===== src/rtl/seq_list_scheduler_if.sv =====
// seq_list_scheduler_if
//   Signal bundle between the sequence list scheduler, the system state-machine
//   controller (frame strobe, enable vector) and the shared sequence executor.
//   master : the scheduler side (drives start/id/status, samples requests)
//   slave  : the controller/executor side
//   Parameters: LS  - number of sequence list entries
//               IDW - width of the sequence index
`timescale 1ns/1ps
interface seq_list_scheduler_if #(
  parameter int LS  = 36,
  parameter int IDW = 6
);
  logic           enable;
  logic           sys_tmr_strb;
  logic [LS-1:0]  seq_list_en;
  logic           seq_done_strb;
  logic           seq_start_strb;
  logic [IDW-1:0] seq_id;
  logic           seq_list_done_strb;
  logic           frame_active;
  logic           timeout_strb;
  logic           overrun_strb;
  logic [7:0]     overrun_cnt;

  modport master (
    input  enable, sys_tmr_strb, seq_list_en, seq_done_strb,
    output seq_start_strb, seq_id, seq_list_done_strb, frame_active,
           timeout_strb, overrun_strb, overrun_cnt
  );

  modport slave (
    output enable, sys_tmr_strb, seq_list_en, seq_done_strb,
    input  seq_start_strb, seq_id, seq_list_done_strb, frame_active,
           timeout_strb, overrun_strb, overrun_cnt
  );
endinterface


===== src/rtl/seq_list_scheduler.sv =====
// seq_list_scheduler
//   Latches the per-frame sequence enable vector on each system timer strobe and
//   issues every enabled sequence to the shared executor, lowest index first,
//   waiting for each done (or a timeout) before issuing the next.
//   Ports:
//     clk     - system clock
//     reset_n - asynchronous active-low reset
//     bus     - scheduler side of seq_list_scheduler_if (frame strobe, enable,
//               enable vector, executor handshake, frame/timeout/overrun status)
//   All outputs are registered.
//
//   state | meaning
//   ------+-----------------------------------------------------------
//   IDLE  | no frame in progress, waiting for sys_tmr_strb && enable
//   SCAN  | pick lowest pending entry, or finish the frame
//   ISSUE | start pulse to executor, timeout counter cleared
//   WAIT  | waiting for seq_done_strb or timeout
//   DONE  | list-done pulse, frame_active drops
`timescale 1ns/1ps
module seq_list_scheduler #(
  parameter int               LS      = 36,
  parameter int               IDW     = 6,
  parameter int               TMO_W   = 16,
  parameter logic [TMO_W-1:0] TMO_MAX = 16'hFFFF
) (
  input  logic                 clk,
  input  logic                 reset_n,
  seq_list_scheduler_if.master bus
);

  typedef enum logic [2:0] {
    S_IDLE,
    S_SCAN,
    S_ISSUE,
    S_WAIT,
    S_DONE
  } state_t;

  // WAIT lasts TMO_MAX cycles: counter reads 0 in the first WAIT cycle.
  localparam logic [TMO_W-1:0] TMO_LAST = TMO_MAX - 1'b1;
  localparam logic [LS-1:0]    ONE_LS   = {{(LS-1){1'b0}}, 1'b1};

  state_t           state_q, state_d;
  logic [LS-1:0]    pending_q, pending_d;
  logic [TMO_W-1:0] tmo_cnt_q, tmo_cnt_d;
  logic [IDW-1:0]   seq_id_q, seq_id_d;
  logic             start_q, start_d;
  logic             list_done_q, list_done_d;
  logic             frame_active_q, frame_active_d;
  logic             timeout_q, timeout_d;
  logic             overrun_q, overrun_d;
  logic [7:0]       overrun_cnt_q, overrun_cnt_d;

  logic             hit;
  logic [IDW-1:0]   hit_idx;

  // Lowest set bit wins: scan downward so the last match is the lowest index.
  always_comb begin
    hit     = 1'b0;
    hit_idx = '0;
    for (int i = LS - 1; i >= 0; i--) begin
      if (pending_q[i]) begin
        hit     = 1'b1;
        hit_idx = IDW'(i);
      end
    end
  end

  always_comb begin
    state_d        = state_q;
    pending_d      = pending_q;
    tmo_cnt_d      = tmo_cnt_q;
    seq_id_d       = seq_id_q;
    start_d        = 1'b0;
    list_done_d    = 1'b0;
    frame_active_d = frame_active_q;
    timeout_d      = 1'b0;

    // A strobe outside IDLE never restarts the frame; it is only counted.
    overrun_d     = bus.sys_tmr_strb && (state_q != S_IDLE);
    overrun_cnt_d = overrun_cnt_q;
    if (overrun_d && (overrun_cnt_q != 8'hFF)) begin
      overrun_cnt_d = overrun_cnt_q + 8'd1;
    end

    case (state_q)
      S_IDLE: begin
        if (bus.sys_tmr_strb && bus.enable) begin
          pending_d      = bus.seq_list_en;
          frame_active_d = 1'b1;
          state_d        = S_SCAN;
        end
      end
      S_SCAN: begin
        if (!hit || !bus.enable) begin
          // Disabling drops whatever is left of this frame's list.
          pending_d   = '0;
          list_done_d = 1'b1;
          state_d     = S_DONE;
        end else begin
          seq_id_d  = hit_idx;
          pending_d = pending_q & (pending_q - ONE_LS);
          start_d   = 1'b1;
          state_d   = S_ISSUE;
        end
      end
      S_ISSUE: begin
        tmo_cnt_d = '0;
        state_d   = S_WAIT;
      end
      S_WAIT: begin
        if (bus.seq_done_strb) begin
          state_d = S_SCAN;
        end else if (tmo_cnt_q == TMO_LAST) begin
          timeout_d = 1'b1;
          state_d   = S_SCAN;
        end else begin
          tmo_cnt_d = tmo_cnt_q + 1'b1;
        end
      end
      S_DONE: begin
        frame_active_d = 1'b0;
        state_d        = S_IDLE;
      end
      default: begin
        state_d = S_IDLE;
      end
    endcase
  end

  always_ff @(posedge clk or negedge reset_n) begin
    if (!reset_n) begin
      state_q        <= S_IDLE;
      pending_q      <= '0;
      tmo_cnt_q      <= '0;
      seq_id_q       <= '0;
      start_q        <= 1'b0;
      list_done_q    <= 1'b0;
      frame_active_q <= 1'b0;
      timeout_q      <= 1'b0;
      overrun_q      <= 1'b0;
      overrun_cnt_q  <= '0;
    end else begin
      state_q        <= state_d;
      pending_q      <= pending_d;
      tmo_cnt_q      <= tmo_cnt_d;
      seq_id_q       <= seq_id_d;
      start_q        <= start_d;
      list_done_q    <= list_done_d;
      frame_active_q <= frame_active_d;
      timeout_q      <= timeout_d;
      overrun_q      <= overrun_d;
      overrun_cnt_q  <= overrun_cnt_d;
    end
  end

  assign bus.seq_start_strb     = start_q;
  assign bus.seq_id             = seq_id_q;
  assign bus.seq_list_done_strb = list_done_q;
  assign bus.frame_active       = frame_active_q;
  assign bus.timeout_strb       = timeout_q;
  assign bus.overrun_strb       = overrun_q;
  assign bus.overrun_cnt        = overrun_cnt_q;

endmodule


===== src/flat_wrapper.sv =====
// flat-port wrapper written by rule: the top's interface ports become plain ports
module seq_list_scheduler_flat 
#(
  parameter int               LS      = 36,
  parameter int               IDW     = 6,
  parameter int               TMO_W   = 16,
  parameter logic [TMO_W-1:0] TMO_MAX = 16'hFFFF
)
  (clk, reset_n, bus_enable, bus_sys_tmr_strb, bus_seq_list_en, bus_seq_done_strb, bus_seq_start_strb, bus_seq_id, bus_seq_list_done_strb, bus_frame_active, bus_timeout_strb, bus_overrun_strb, bus_overrun_cnt);
  seq_list_scheduler_if #(.LS(LS), .IDW(IDW)) bus_i ();
  input  logic clk;
  input  logic reset_n;
  input wire logic [$bits(bus_i.enable)-1:0] bus_enable;
  input wire logic [$bits(bus_i.sys_tmr_strb)-1:0] bus_sys_tmr_strb;
  input wire logic [$bits(bus_i.seq_list_en)-1:0] bus_seq_list_en;
  input wire logic [$bits(bus_i.seq_done_strb)-1:0] bus_seq_done_strb;
  output wire logic [$bits(bus_i.seq_start_strb)-1:0] bus_seq_start_strb;
  output wire logic [$bits(bus_i.seq_id)-1:0] bus_seq_id;
  output wire logic [$bits(bus_i.seq_list_done_strb)-1:0] bus_seq_list_done_strb;
  output wire logic [$bits(bus_i.frame_active)-1:0] bus_frame_active;
  output wire logic [$bits(bus_i.timeout_strb)-1:0] bus_timeout_strb;
  output wire logic [$bits(bus_i.overrun_strb)-1:0] bus_overrun_strb;
  output wire logic [$bits(bus_i.overrun_cnt)-1:0] bus_overrun_cnt;
  assign bus_i.enable = bus_enable;
  assign bus_i.sys_tmr_strb = bus_sys_tmr_strb;
  assign bus_i.seq_list_en = bus_seq_list_en;
  assign bus_i.seq_done_strb = bus_seq_done_strb;
  assign bus_seq_start_strb = bus_i.seq_start_strb;
  assign bus_seq_id = bus_i.seq_id;
  assign bus_seq_list_done_strb = bus_i.seq_list_done_strb;
  assign bus_frame_active = bus_i.frame_active;
  assign bus_timeout_strb = bus_i.timeout_strb;
  assign bus_overrun_strb = bus_i.overrun_strb;
  assign bus_overrun_cnt = bus_i.overrun_cnt;
  seq_list_scheduler #(.LS(LS), .IDW(IDW), .TMO_W(TMO_W), .TMO_MAX(TMO_MAX)) u_core (.clk(clk), .reset_n(reset_n), .bus(bus_i));
endmodule

===== config.mk =====
export PLATFORM = ihp-sg13g2
export DESIGN_NAME = seq_list_scheduler_flat
export DESIGN_NICKNAME = d
export VERILOG_FILES = /design/src/rtl/seq_list_scheduler_if.sv /design/src/rtl/seq_list_scheduler.sv /design/src/flat_wrapper.sv
export SDC_FILE = /design/constraint.sdc
export NUM_CORES = 1
export LEC_CHECK = 0
export BUFFER_PORTS_ARGS = -buffer_cell sg13g2_buf_2
export CAP_MARGIN = 10
export CORE_ASPECT_RATIO = 1.75
export CORE_MARGIN = 17
export CORE_UTILIZATION = 46
export DETAILED_ROUTE_END_ITERATION = 12
export HOLD_SLACK_MARGIN = 0.05
export PLACE_DENSITY = 0.72
export SLEW_MARGIN = 20
export SYNTH_ARGS = -nofsm -noshare
export SYNTH_HDL_FRONTEND = slang
export SYNTH_SLANG_ARGS = --single-unit
export TNS_END_PERCENT = 1

===== constraint.sdc =====
create_clock -name clk -period 2.4 [get_ports clk]
set_input_delay 0.36 -clock clk [delete_from_list [all_inputs] [get_ports clk]]
set_output_delay 0.36 -clock clk [all_outputs]
set_load 0.01 [all_outputs]

==> results.yml <==
outcome:
  outcome: "finished, violations left"
  violations: "fanout limit"
synthesis:
  synth_top_area_share_pct: 49.3
  ys_types: 35
  synth.avg_cell_area_um2: 16.0
  seq_area_frac_synth_pct: 49.3
  synthMuxAreaShare_pct: 0.493
  mappedNetlistArea_um2: 7360
  synth-compound-area-share_pct: 17.4
  syn-num-nets: 501
  synth_comb_area_leader: "simple AND/OR/NAND/NOR gates"
  yosys.area.top_type: "dfrbpq_1"
  synth_xor_area_share_pct: 2.76
  synth-simple-area-share_pct: 22.4
  synth_area_leaders: "dfrbpq_1 (49%), o21ai_1 (9.0%), nor2_1 (4.5%), nand2_1 (4.2%), a22oi_1 (3.8%)"
  syn_inst: 460
  synth-seq-cells: 74
  ys_warn_count: 1
clock_network:
  clkTransAtPathRegs_ns: 0.03
  cts_hold_buf: 0
  cts_made_buffers: 17
  cts_root_buf: "buf_8"
  clockBufferDepth: 2
  cts_setup_buffers: 0
  ctsHtreeMaxLevel: 4
  cts.sinks: 74
  cts_tree: "done"
  insertion_delay_ns: 0.30
  post_cts_resized: 0
drt:
  drt_first_pass_iters: 4
  wl_metal2_mm: 7.99
  avgViaCountPerCell: 6.65
  wl_mm: 14.5
  drtIter0Drc: 272
  postRouteAntennaNets: 0
  drc: 0
  wl_metal3_mm: 5.89
  routedWlPerCell_um: 26.6
  dr_total_vias: 3611
  wl_metal4_um: 576
final_layout:
  drive_gt1_share_pct: 17.1
  filler_cell_count: 887
  final_core_util_pct: 55.1
  synthToLayoutAreaGrowth_pct: 15.6
  diodes: 0
  ff_latch_area_um2: 3630
  multiInputGateArea_um2: 3170
  final_nets: 580
power_and_ir_drop:
  leakagePower_uw: 0.478
  ir_drop_mv: 8.15
  power_density_nw_per_um2: 615
worst_setup_path:
  end_kind: "flop"
  path_cells: "nor4_2, nand3_1, nor4_2, or2_1, buf_1, inv_8, a21oi_1, o21ai_1"
  critical_path.startpoint_type: "flop"
  crit_type: "reg2reg"
  arrival_ns: 1.89
  crit_fanout: 8
  max_stage_delay_ns: 0.29
  cpMostUsedCell: "nor4_2"
  r2r_cells: 8
  critPathRequiredTime_ns: 2.57
  cpMaxStageDelayCell: "nand3_1"
hold_path:
  min-delay-path-class: "in2reg"
  whs_path_depth: 3
global_routing:
  antenna_found_initial: 0
  grtUsageTotal_pct: 7.89
  grt-ovfl-total: 0
  grt_pass1_wl_mm: 23.0
  grt_max_degree: 17
  grt_pass1_vias: 3621
floorplanning:
  rows: 43
  tap_cells: 0
  core_area_um2: 15400
  die_h_um: 201
  dieArea_um2: 26100
  io_pins: 60
  initial_core_util_pct: 47.7
  dieWidth_um: 130
timing:
  whs_ns: 0.227
  setup_tns_ns: 0
  timing.final.crit_share_pct: 71.7
  rsz0062_at_grt: "false"
  fanout_violations: 1
  final.min_clock_period_ns: 1.72
  finalHoldViolCount: 0
  clock_skew_ns: 0.0123
  drv_slew: 0
  max_slew_margin_pct: 86.7
  finalSetupViolCount: 0
  max_freq_mhz: 581
  worst_slew_pin_slew_ns: 0.334
place:
  io_buffers: 59
  dp_hpwl_mm: 11.3
  place_congestion: 0.511
job:
  drv_cap: 0
[final cells by class]
| cell class | instances | area share (%) |
|---|---|---|
| clock buffers | 17 | 8.81 |
| clock inverters | 6 | 0.384 |
| inverters | 31 | 2.13 |
| multi-input cells | 327 | 37.3 |
| flip-flops and latches | 74 | 42.6 |
| repair buffers | 88 | 8.79 |
[path summary, 6_finish.rpt]
path,start,end,slack [ns]
worst max-delay path,u_core.pending_q[23],u_core.pending_q[31],0.68
worst min-delay path,bus_seq_list_en[19],u_core.pending_q[19],0.23
worst max register to register,u_core.pending_q[23],u_core.pending_q[31],0.68
worst min register to register,u_core.bus.seq_id[5],u_core.bus.seq_id[5],0.29
max in group asynchronous,reset_n,u_core.bus.overrun_cnt[5],1.47
min in group asynchronous,reset_n,u_core.tmo_cnt_q[6],0.30
[cell usage after synthesis, drive strengths merged]
master and number:
nor2b 4, nor3 14, nand4 3, nand3 17
buf 28, o21ai 73, nor2 48, inv 31
and3 3, xnor2 11, a22oi 26, xor2 3
dfrbpq 74, or3 1, a221oi 4, nand2b 11
or4 1, or2 10, a21oi 23, a21o 5
nand2 45, nor4 17, and4 2, mux2 2
and2 4
[stage by stage]
stage / cell area, um2 / worst slack [ns] / power [uW] / std cells
after global routing: 8510 / 0.518 / 5480 / 543
after detailed placement: 7730 / 0.716 / 3810 / 520
after CTS: 8510 / 0.689 / 5230 / 543
after floorplan: 7360 / 1.06 / 3450 / 460
after global placement: 7730 / 0.779 / 3770 / 520
final: 8510 / 0.680 / 5230 / 543
[cells by family after synthesis]
group	count (synthesis)
and+or+nand+nor	180
AOI/OAI and AO/OA	131
DFF	74
buffers and inverters	59
xor gates and xnor gates	14
muxes	2
[per-layer routing]
metal	track usage, %	share of wire [%]	up-vias
Metal1	-	-	1822
Metal3	11.1	41	101
Metal4	0.762	4.0	2
Metal5	0	0.021	-
Metal2	21.4	55	1686
[power breakdown]
group          switching, uW  internal, uW
Combinational            827           525
Sequential               284          2180
Clock                    413          1000
[flip-flops by register name, indices dropped and copies added, names as in the netlist, 3 cells and up]
register                count
u_core.bus.overrun_cnt      8
u_core.bus.seq_id           6
u_core.pending_q           36
u_core.state_q              3
u_core.tmo_cnt_q           16
[critical path, delay by kind of cell, from the launching register on]
| kind | cells | cell delay, ns |
|---|---|---|
| buffers and inverters | 2 | 0.29 |
| AND/OR/NAND/NOR | 4 | 0.91 |
| AO/OA/AOI/OAI | 2 | 0.15 |
| flip-flops | 1 | 0.23 |
[layout by cell type, fill, tap and decap left out]
cell / n
a21o_1: 5
a21oi_1: 22
a21oi_2: 1
a221oi_1: 4
a22oi_1: 26
and2_1: 4
and3_1: 3
and4_1: 2
buf_1: 28
buf_16: 16
buf_2: 60
buf_8: 1
dfrbpq_1: 74
inv_1: 36
inv_8: 1
mux2_1: 2
nand2_1: 43
nand2_2: 2
nand2b_1: 11
nand3_1: 17
nand4_1: 3
nor2_1: 46
nor2_2: 2
nor2b_1: 4
nor3_1: 13
nor3_2: 1
nor4_1: 8
nor4_2: 9
o21ai_1: 73
or2_1: 10
or3_1: 1
or4_1: 1
xnor2_1: 11
xor2_1: 3
Note: power is estimated with default switching activity, not from simulation.
